==> config.mk <==
export PLATFORM = ihp-sg13g2
export DESIGN_NAME = edp_ebus_diag_reader
export DESIGN_NICKNAME = d
export VERILOG_FILES = /design/src/rtl/edp_diag_pkg.sv /design/src/rtl/edp_diag_settle_ctr.sv /design/src/rtl/edp_ebus_diag_reader.sv
export SDC_FILE = /design/constraint.sdc
export NUM_CORES = 1
export LEC_CHECK = 0
export BUFFER_PORTS_ARGS = -buffer_cell sg13g2_buf_2
export CORE_MARGIN = 22
export CORE_UTILIZATION = 50
export CTS_CLUSTER_SIZE = 4
export DETAILED_ROUTE_END_ITERATION = 6
export PLACE_DENSITY = 0.87
export SKIP_LAST_GASP = 1
export SLEW_MARGIN = 20
export SYNTH_ARGS = -nofsm -noshare
export SYNTH_HDL_FRONTEND = slang
export SYNTH_SLANG_ARGS = --single-unit
==> constraint.sdc <==
create_clock -name clk_h -period 1.4 [get_ports clk_h]
set_input_delay 0.28 -clock clk_h [delete_from_list [all_inputs] [get_ports clk_h]]
set_output_delay 0.28 -clock clk_h [all_outputs]
set_load 0.01 [all_outputs]
==> src/rtl/edp_diag_pkg.sv <==
// Shared types for the EDP diagnostic read path: FSM states, the EBUS word, select-bit positions.
// Optional feature macro: EDP_DIAG_PAR_CHK_EN enables the per-slice FM parity helper's use.
package edp_diag_pkg;

  localparam int EBUS_W   = 36;
  localparam int SLICE_W  = 6;
  localparam int N_SLICES = EBUS_W / SLICE_W;
  localparam int CTR_W    = 8;

  // Positions of the 04/05/06 function low bits within req_func_h.
  localparam int SEL_04 = 2;
  localparam int SEL_05 = 1;
  localparam int SEL_06 = 0;

  typedef enum logic [2:0] {
    ST_IDLE,
    ST_SETUP,
    ST_SETTLE,
    ST_SAMP1,
    ST_SAMP2,
    ST_DONE,
    ST_RELEASE
  } diag_state_e;

  // PDP-10 bit numbering: bit 0 is ebus_d00 and is the most significant bit.
  typedef logic [0:EBUS_W-1] ebus_word_t;

  function automatic logic [N_SLICES-1:0] slice_par_err(input ebus_word_t w,
                                                        input logic [N_SLICES-1:0] fm_par);
    logic [N_SLICES-1:0] e;
    e = '0;
    for (int i = 0; i < N_SLICES; i++) begin
      e[i] = (^w[SLICE_W*i +: SLICE_W]) != fm_par[i];
    end
    return e;
  endfunction

endpackage

==> src/rtl/edp_diag_settle_ctr.sv <==
// Loadable down-counter with zero flag; the reader shares one instance between the
// SETTLE wait and the post-done HOLD wait, which never overlap.
module edp_diag_settle_ctr
  import edp_diag_pkg::*;
(
  input  logic             clk_i,
  input  logic             rst_i,
  input  logic             load_i,
  input  logic [CTR_W-1:0] load_val_i,
  input  logic             dec_i,
  output logic             zero_o
);

  logic [CTR_W-1:0] cnt_q;

  always_ff @(posedge clk_i or posedge rst_i) begin
    if (rst_i) begin
      cnt_q <= '0;
    end else if (load_i) begin
      cnt_q <= load_val_i;
    end else if (dec_i && (cnt_q != '0)) begin
      cnt_q <= cnt_q - 1'b1;
    end
  end

  assign zero_o = (cnt_q == '0);

endmodule

==> src/rtl/edp_ebus_diag_reader.sv <==
// EBUS-side diag reader: selects a diag function on the EDP slices, double-samples the bus
// until stable (bounded retries) and returns the word. EDP_DIAG_PAR_CHK_EN adds FM parity check.
module edp_ebus_diag_reader
  import edp_diag_pkg::*;
#(
  parameter int SETTLE_CYC = 4,
  parameter int HOLD_CYC   = 2,
  parameter int MAX_RETRY  = 3
) (
  input  logic                clk_h,
  input  logic                crobar_h,
  input  logic                req_h,
  input  logic [2:0]          req_func_h,
  output logic                ack_h,
  output logic                busy_h,
  output logic                done_h,
  output ebus_word_t          rd_data_h,
  output logic                err_h,
  output logic                diag_read_func_12x_h,
  output logic                diag_04_a_h,
  output logic                diag_05_a_h,
  output logic                diag_06_a_h,
`ifdef EDP_DIAG_PAR_CHK_EN
  input  logic [N_SLICES-1:0] fm_parity_h,
  output logic [N_SLICES-1:0] par_err_h,
`endif
  input  ebus_word_t          ebus_d_e_h
);

  localparam logic [CTR_W-1:0] SETTLE_LD = CTR_W'(SETTLE_CYC - 1);
  localparam logic [CTR_W-1:0] RETRY_LD  = (SETTLE_CYC > 1) ? CTR_W'(SETTLE_CYC - 2) : '0;
  localparam logic [CTR_W-1:0] HOLD_LD   = CTR_W'(HOLD_CYC - 1);
  localparam logic [2:0]       RETRY_MAX = 3'(MAX_RETRY);
  // The SAMP2 clock of a failed pair counts as the first settle clock of the next pair,
  // so consecutive pairs start SETTLE_CYC+1 clocks apart.
  localparam diag_state_e      RETRY_ST  = (SETTLE_CYC > 1) ? ST_SETTLE : ST_SAMP1;

  diag_state_e      state_q;
  logic             ack_q, busy_q, done_q, err_q, func_q;
  logic [2:0]       sel_q;
  logic [2:0]       retry_q;
  ebus_word_t       rd_data_q;
  ebus_word_t       s1_q;
  logic             bus_eq;
  logic             ctr_load, ctr_dec, ctr_zero;
  logic [CTR_W-1:0] ctr_val;

  assign bus_eq = (ebus_d_e_h == s1_q);

  edp_diag_settle_ctr u_ctr (
    .clk_i      (clk_h),
    .rst_i      (crobar_h),
    .load_i     (ctr_load),
    .load_val_i (ctr_val),
    .dec_i      (ctr_dec),
    .zero_o     (ctr_zero)
  );

  always_comb begin
    ctr_load = 1'b0;
    ctr_val  = '0;
    ctr_dec  = 1'b0;
    case (state_q)
      ST_SETUP: begin
        ctr_load = 1'b1;
        ctr_val  = SETTLE_LD;
      end
      ST_SAMP2: begin
        if (!bus_eq) begin
          ctr_load = 1'b1;
          ctr_val  = RETRY_LD;
        end
      end
      ST_DONE: begin
        ctr_load = 1'b1;
        ctr_val  = HOLD_LD;
      end
      ST_SETTLE, ST_RELEASE: ctr_dec = 1'b1;
      default: ;
    endcase
  end

  // First sample of each pair; pure datapath, no reset needed.
  always_ff @(posedge clk_h) begin
    if (state_q == ST_SAMP1) begin
      s1_q <= ebus_d_e_h;
    end
  end

  always_ff @(posedge clk_h or posedge crobar_h) begin
    if (crobar_h) begin
      state_q   <= ST_IDLE;
      ack_q     <= 1'b0;
      busy_q    <= 1'b0;
      done_q    <= 1'b0;
      err_q     <= 1'b0;
      func_q    <= 1'b0;
      sel_q     <= '0;
      retry_q   <= '0;
      rd_data_q <= '0;
    end else begin
      ack_q  <= 1'b0;
      done_q <= 1'b0;
      case (state_q)
        ST_IDLE: begin
          if (req_h) begin
            ack_q   <= 1'b1;
            busy_q  <= 1'b1;
            err_q   <= 1'b0;
            sel_q   <= req_func_h;
            retry_q <= '0;
            state_q <= ST_SETUP;
          end
        end
        ST_SETUP: begin
          func_q  <= 1'b1;
          state_q <= ST_SETTLE;
        end
        ST_SETTLE: begin
          if (ctr_zero) state_q <= ST_SAMP1;
        end
        ST_SAMP1: state_q <= ST_SAMP2;
        ST_SAMP2: begin
          if (bus_eq || (retry_q == RETRY_MAX)) begin
            rd_data_q <= ebus_d_e_h;
            err_q     <= !bus_eq;
            done_q    <= 1'b1;
            func_q    <= 1'b0;
            state_q   <= ST_DONE;
          end else begin
            retry_q <= retry_q + 3'd1;
            state_q <= RETRY_ST;
          end
        end
        ST_DONE: begin
          sel_q   <= '0;
          state_q <= ST_RELEASE;
        end
        ST_RELEASE: begin
          if (ctr_zero) begin
            busy_q  <= 1'b0;
            state_q <= ST_IDLE;
          end
        end
        default: state_q <= ST_IDLE;
      endcase
    end
  end

  assign ack_h                = ack_q;
  assign busy_h               = busy_q;
  assign done_h               = done_q;
  assign err_h                = err_q;
  assign rd_data_h            = rd_data_q;
  assign diag_read_func_12x_h = func_q;
  assign diag_04_a_h          = sel_q[SEL_04];
  assign diag_05_a_h          = sel_q[SEL_05];
  assign diag_06_a_h          = sel_q[SEL_06];

`ifdef EDP_DIAG_PAR_CHK_EN
  logic [N_SLICES-1:0] par_err_q;

  // Parity is judged only on a stable pair; an unstable read reports no parity errors.
  always_ff @(posedge clk_h or posedge crobar_h) begin
    if (crobar_h) begin
      par_err_q <= '0;
    end else if (state_q == ST_SAMP2) begin
      par_err_q <= bus_eq ? slice_par_err(ebus_d_e_h, fm_parity_h) : '0;
    end
  end

  assign par_err_h = par_err_q;
`endif

endmodule

==> reports/qor.yml, run 1 <==
place:
  place_area_mm2: 0.00921
  gp_congestion: 0.552
  dp.cells: 515
  pre_cts_ws_ns: -0.301
  numPortBuffers: 85
  hpwl_mm: 11.5
floorplan:
  taps: 0
  ios: 86
  start_util_pct: 51.2
  core_area_mm2: 0.0149
  die_w_um: 167
  rows: 32
  die_h_um: 167
  die_area_mm2: 0.0280
clock_tree:
  cts.sinks: 94
  clkLatencyLatePin_ns: 0.34
  tritoncts: "done"
  clockBufferDepth: 2
  root_buffer: "buf_4"
  path_clk_slew_ns: 0.03
  cts_htree_levels: 4
  numCtsBuffers: 17
global_routing:
  first_global_vias: 3291
  grt_overflow: 0
  grt_max_degree: 17
  grt_usage_pct: 7.20
  grt_pass1_wl_mm: 22.7
  grt_antenna_before_repair: 0
job:
  maxCapViolations: 0
power_and_ir_drop:
  power.density_mw_per_mm2: 879
  clock_power_share_pct: 17.3
  power_frac_seq_pct: 60.3
  p_leak_nw: 387
  switching_power_mw: 1.83
  sw_frac_of_total_pct: 21.3
  combPwrFrac_pct: 22.3
  p_total_mw: 8.60
  power.internal_mw: 6.76
  ir_drop_uv: 15900
timing:
  setup_tns_ns: -0.942
  drv_fanout: 1
  max_freq_mhz: 695
  final_max_slew_viol_count: 0
  holdWs_ns: 0.117
  skew_ns: 0.00462
  finalHoldViolCount: 0
  setup_viol: 36
  rsz0062_at_grt: "true"
  relSlewSlack_pct: 85.8
  setup_slack_ns: -0.0388
  worst_slew_pin_slew_ns: 0.356
  period_share_pct: 103
  finalCriticalPeriod_ns: 1.44
layout:
  antenna_cells: 0
  layout_common_cells: "95 x buf_2, 91 x dfrbpq_1, 73 x mux2_1"
  instances_no_fill: 539
  drive_gt1_share_pct: 24.7
  syn_to_final_growth_pct: 28.5
  nNetsFinal: 581
  final_common_cell: "buf_2"
  utilization_pct: 65.8
  final_cell_area_mm2: 0.00978
detailed_routing:
  vias: 2994
  via_per_inst: 5.55
  drtIter0Drc: 139
  metal4_length_um: 225
  wl_per_cell_um: 26.7
  drc: 0
  wl_mm: 14.4
  drt_first_pass_iters: 4
  routed-wl-metal3_mm: 5.84
  antenna_left: 0
  wl_metal2_mm: 8.32
logic_synthesis:
  synth_area_mm2: 0.00761
  syn_inst: 328
  syn_avg_cell_area_um2: 23.2
  synth-seq-cells: 94
  synth_warnings: 1
  seq_area_frac_synth_pct: 60.5
  synth_cell_type_count: 28
worst_setup_path:
  crit_required_ns: 1.61
  cp-end-kind: "flip-flop"
  worst-path-buf-inv: 3
  critPathLaunchType: "flip-flop"
  cp_cell_sequence: "xor2_1 > nor4_2 > buf_2 > nand4_1 > nor4_2 > o21ai_1 > buf_4 > buf_16 > mux2_1"
  criticalPathCategory: "reg -> reg"
  crit_family: "simple AND/OR/NAND/NOR gates"
  cpMaxStageDelayCell: "dfrbpq_1"
  crit_fanout: 8
  slowest_delay_ns: 0.18
  cp_common_cell: "nor4_2"
  arrival_ns: 1.65
outcome:
  outcome: "finished, violations left"
  violations: "fanout limit, setup timing"
min_path:
  min_path_type: "in -> reg"
==> power groups by stage <==
stage	Sequential, mW	Clock, mW	Combinational [mW]
after detailed placement	5.21	0	1.86
final	5.18	1.49	1.92
after global routing	5.25	1.63	2.08
after global placement	5.18	0	1.78
after floorplan	5.15	0	1.22
after CTS	5.19	1.52	1.90
==> cells in the mapped netlist <==
cell type / count / area, um2
nor2b_1: 5 / 45.4
dfrbpq_1: 94 / 4600
nor4_1: 7 / 76.2
nand3b_1: 3 / 38.1
a221oi_1: 2 / 29.0
xnor2_1: 9 / 131
tiehi: 1 / 7.26
nand2_1: 16 / 116
mux2_1: 73 / 1320
a22oi_1: 3 / 32.5
a21oi_1: 5 / 45.4
a21o_1: 4 / 50.8
nand2b_1: 3 / 27.2
nand3_1: 3 / 27.2
and3_1: 1 / 12.7
nor4_2: 1 / 21.8
or2_1: 1 / 9.07
buf_2: 4 / 36.3
nor2_1: 15 / 109
buf_1: 6 / 43.5
xor2_1: 31 / 450
buf_4: 4 / 58.1
and2_1: 3 / 27.2
inv_1: 9 / 49.0
o21ai_1: 13 / 118
and4_1: 1 / 14.5
nand4_1: 4 / 43.5
nor3_1: 7 / 63.5
==> flip-flops by register name, summed over array words and instances, names as in the netlist <==
name	count
rd_data_h	36
diag_read_func_12x_h	1
s1_q	36
err_h	1
u_ctr.cnt_q	8
busy_h	1
ack_h	1
retry_q	3
state_q	3
sel_q	3
done_h	1
==> worst register-to-register path, delay by kind of cell (launching register included) <==
kind | cells | stage delay [ns]
xor+xnor | 1 | 0.11
mux | 1 | 0.13
flops | 1 | 0.18
compound gates | 1 | 0.13
simple gates | 3 | 0.42
buf+inv | 3 | 0.34
==> final timing paths <==
kind	slack (ns)	endpoint	from	depth (start not counted)
max	-0.04	rd_data_h[24]	s1_q[24]	9
min	0.12	sel_q[0]	req_func_h[0]	3
max reg2reg	-0.04	rd_data_h[24]	s1_q[24]	9
min reg2reg	0.30	sel_q[1]	sel_q[1]	2
max in group asynchronous	0.80	u_ctr.cnt_q[1]	crobar_h	4
min in group asynchronous	0.21	rd_data_h[1]	crobar_h	2
==> kinds of logic (layout without fill, tap and decap cells) <==
group	Yosys count	count (layout)	synth area share (%)
AO/OA/AOI/OAI	27	27	3.62
XOR/XNOR	40	40	7.63
buffers and inverters	23	199	2.46
flip-flops	94	94	60.5
multiplexers	73	73	17.4
other	1	36	0.0954
AND/OR/NAND/NOR	70	70	8.30
==> repair_timing <==
action | in CTS | in global routing
hold buffers | 0 | 0
setup endpoints to repair | 49 | 52
resized for setup | 11 | 4
pin swaps | 1 | 4
setup buffers | 3 | 4
==> per-layer routing <==
metal	share of wire, %	track usage, %
Metal5	0	0
Metal4	1.6	0.0322
Metal3	41	10.4
Metal2	58	19.5
==> final cells by class <==
cell class | instances | area (um2)
timing repair buffer | 171 | 1590
inverter | 9 | 50.8
fill | 692 | 5080
multi-input combinational | 210 | 2870
tie | 36 | 261
sequential | 94 | 4610
clock inverter | 2 | 10.9
clock buffer | 17 | 392
Power figures use the tool's default switching activity.
==> run 2, diff against run 1 <==
Settings changed: ABC_AREA set to 1, PLACE_DENSITY 0.87 to 0.78.
==> run 2 against run 1 <==
  * The flow finishes with violations (fanout limit)
  * First-iteration DRC count decreased by 4.3%
  * Non-clock buffer count fell by 9
  * Critical path depth increased by 2
  * Power decreased by 5.2%
  * Final area grew 1.3%
  * Die area increased by 1.5%
  * Critical path type unchanged
  * Largest power group unchanged
==> reports/qor.yml, run 2 <==
place:
  numPortBuffers: 85  # unchanged
  pre_cts_ws_ns: -0.145  # was -0.301 ns
  gp_congestion: 0.543  # was 0.552
  hpwl_mm: 12.3  # was 11.5 mm
timing:
  holdWs_ns: 0.113  # was 0.117 ns
  period_share_pct: 98.0  # was 103%
  max_freq_mhz: 729  # was 695 MHz
  setup_tns_ns: 0  # was -0.942 ns
  worst_slew_pin_slew_ns: 0.261  # was 0.356 ns
  finalCriticalPeriod_ns: 1.37  # was 1.44 ns
  setup_slack_ns: 0.0277  # was -0.0388 ns
  final_max_slew_viol_count: 0  # unchanged
  setup_viol: 0  # was 36
  relSlewSlack_pct: 89.6  # was 85.8%
  drv_fanout: 1  # unchanged
  rsz0062_at_grt: "true"  # unchanged
  skew_ns: 0.00740  # was 0.00462 ns
  finalHoldViolCount: 0  # unchanged
outcome:
  violations: "fanout limit"  # was fanout limit, setup timing
  outcome: "finished, violations left"  # unchanged
logic_synthesis:
  synth_area_leaders: "dfrbpq_1 59%, nand2_1 11%, o21ai_1 9.5%"  # was dfrbpq_1 61%, mux2_1 17%, xor2_1 5.9%
  synth-seq-cells: 94  # unchanged
  yosys-top-cells-count: "114 x nand2_1, 94 x dfrbpq_1, 81 x o21ai_1"  # was 94 x dfrbpq_1, 73 x mux2_1, 31 x xor2_1
  synth_warnings: 1  # unchanged
  synth_cell_type_count: 21  # was 28
  seq_area_frac_synth_pct: 59.3  # was 60.5%
  synth.most_common_cell: "nand2_1"  # was dfrbpq_1
  synthFlopType: "dfrbpq_1"  # unchanged
  synth_largest_area_cell: "dfrbpq_1"  # unchanged
  syn_inst: 466  # was 328
  synth_area_mm2: 0.00777  # was 0.00761 mm2
  syn_avg_cell_area_um2: 16.7  # was 23.2 um2
  synth_top_area_share_pct: 59.3  # was 60.5%
clock_tree:
  tritoncts: "done"  # unchanged
  root_buffer: "buf_4"  # unchanged
  cts_htree_levels: 4  # unchanged
  cts_hold_buf: 0  # unchanged
  clkLatencyLatePin_ns: 0.34  # about the same
  clockBufferDepth: 2  # unchanged
  cts.sinks: 94  # unchanged
  numCtsBuffers: 17  # unchanged
  path_clk_slew_ns: 0.04  # was 0.03 ns
floorplan:
  core_area_mm2: 0.0150  # was 0.0149 mm2
  die_area_mm2: 0.0284  # was 0.0280 mm2
  rows: 32  # unchanged
  die_w_um: 169  # was 167 um
  die_h_um: 169  # was 167 um
  taps: 0  # unchanged
  start_util_pct: 51.6  # was 51.2%
  ios: 86  # unchanged
detailed_routing:
  via_per_inst: 5.31  # was 5.55
  wl_per_cell_um: 22.9  # was 26.7 um
  drc: 0  # unchanged
  wl_mm: 15.2  # was 14.4 mm
  drt_first_pass_iters: 4  # unchanged
  drtIter0Drc: 133  # was 139
  vias: 3531  # was 2994
  antenna_left: 0  # unchanged
min_path:
  hold_path_depth: 3  # unchanged
  min_path_type: "in -> reg"  # unchanged
  min_from: "req_func_h[2]"  # was req_func_h[0]
  holdPathEnd: "sel_q[2]"  # was sel_q[0]
global_routing:
  first_global_vias: 3635  # was 3291
  grt_max_degree: 17  # unchanged
  grt_usage_pct: 7.29  # was 7.20%
  grt_pass1_wl_mm: 23.5  # was 22.7 mm
  grt_antenna_before_repair: 0  # unchanged
  grt_overflow: 0  # unchanged
worst_setup_path:
  cp_cell_sequence: "xnor2_1 > nand2_1 > nor2_1 > nand2_1 > nor2_2 > nand3_1 > nand2_1 > nand2_2 > buf_8 > buf_8 > o21ai_1"  # was xor2_1 > nor4_2 > buf_2 > nand4_1 > nor4_2 > o21ai_1 > buf_4 > buf_16 > mux2_1
  criticalPathCategory: "reg -> reg"  # unchanged
  crit_required_ns: 1.60  # was 1.61 ns
  r2r-start: "s1_q[29]"  # was s1_q[24]
  cp-end-kind: "flip-flop"  # unchanged
  critPathLaunchType: "flip-flop"  # unchanged
  arrival_ns: 1.57  # was 1.65 ns
  worstReg2RegEnd: "rd_data_h[32]"  # was rd_data_h[24]
  cp_common_cell: "nand2_1"  # was nor4_2
  cpMaxStageDelayCell: "dfrbpq_1"  # unchanged
  ff2ff_path_depth: 11  # was 9
  crit_fanout: 7  # was 8
  slowest_delay_ns: 0.20  # was 0.18 ns
  ff2ff_setup_slack_ns: 0.03  # was -0.04 ns
power_and_ir_drop:
  ir_drop_uv: 12800  # was 15900 uV
  power.density_mw_per_mm2: 822  # was 879 mW/mm2
  p_leak_nw: 383  # was 387 nW
layout:
  layout_common_cells: "109 x nand2_1, 88 x buf_2, 87 x dfrbpq_1"  # was 95 x buf_2, 91 x dfrbpq_1, 73 x mux2_1
  multi_input_area_mm2: 0.00268  # was 0.00287 mm2
  fillers: 743  # was 692
  syn_to_final_growth_pct: 27.6  # was 28.5%
  layout.area.seq_mm2: 0.00462  # was 0.00461 mm2
  final_common_cell: "nand2_1"  # was buf_2
  antenna_cells: 0  # unchanged
  drive_gt1_share_pct: 21.2  # was 24.7%
  nNetsFinal: 707  # was 581
job:
  maxCapViolations: 0  # unchanged
## run 2: cell count changes in the layout (fill, tap and decap cells not counted), sizes merged, moves of 9 or more
cell / before / now
xnor2: 9 / 29
xor2: 31 / 9
nand2: 16 / 115
o21ai: 13 / 81
buf: 188 / 179
inv: 11 / 62
mux2: 73 / 0
## run 2: area by class of cell
type	instances	share of cell area [%]
Tie cell	36	2.64
Clock inverter	2	0.110
Clock buffer	17	3.95
Multi-Input combinational cell	294	27.1
Sequential cell	94	46.6
Inverter	60	3.31
Timing Repair Buffer	162	16.3
## run 2: cell families after synthesis
group,after synthesis,share of synthesized area (%)
XOR/XNOR,38,7.10
AND/OR/NAND/NOR,166,16.4
AO/OA/AOI/OAI,90,10.5
flip-flops,94,59.3
buffers and inverters,77,6.64
other,1,0.0935
## run 2: what timing repair did
action | CTS | global route
endpoints found under the setup margin | 0 | 49
endpoints found under the hold margin | 0 | 0
setup buffers | 0 | 5
resized for setup | 0 | 32
## run 2: metrics by stage
step	power [mW]	utilization [%]	std cells	instance area [um2]
2_1_floorplan	6.01	-	501	8020
4_1_cts	8.09	64.1	660	9640
6_report	8.14	65.9	665	9910
5_1_grt	8.54	65.9	665	9910
3_3_place_gp	6.46	61.5	641	9240
3_5_place_dp	6.59	61.5	641	9240
## run 2: how the worst max path moves through the flow
stage,startpoint,to,depth (start not counted)
2_1_floorplan,ebus_d_e_h[14],rd_data_h[10],11
3_3_place_gp,ebus_d_e_h[9],rd_data_h[27],10
3_5_place_dp,ebus_d_e_h[17],rd_data_h[27],12
4_1_cts,s1_q[2],rd_data_h[27],9
5_1_grt,s1_q[24],rd_data_h[32],11
6_report,s1_q[29],rd_data_h[32],11
## run 2: routing by layer
metal   up-vias  track usage, %  wire length, um
Metal2     1559            18.1             8270
Metal5        -               0                0
Metal1     1905               -                -
Metal3       67            11.8             6710
Metal4        0               0              256
## run 2: worst max-delay path, delay by kind of cell, from the launching register on
family          cells  cell delay (ns)
flops               1             0.20
simple gates        7             0.61
compound gates      1             0.11
buf+inv             2             0.21
xor+xnor            1             0.10
## run 2: power by group
group	internal, mW	total, mW	switching (mW)
clock	0.867	1.51	0.645
combinational	0.717	1.66	0.944
sequential	4.66	4.97	0.311
total	6.24	8.14	1.90
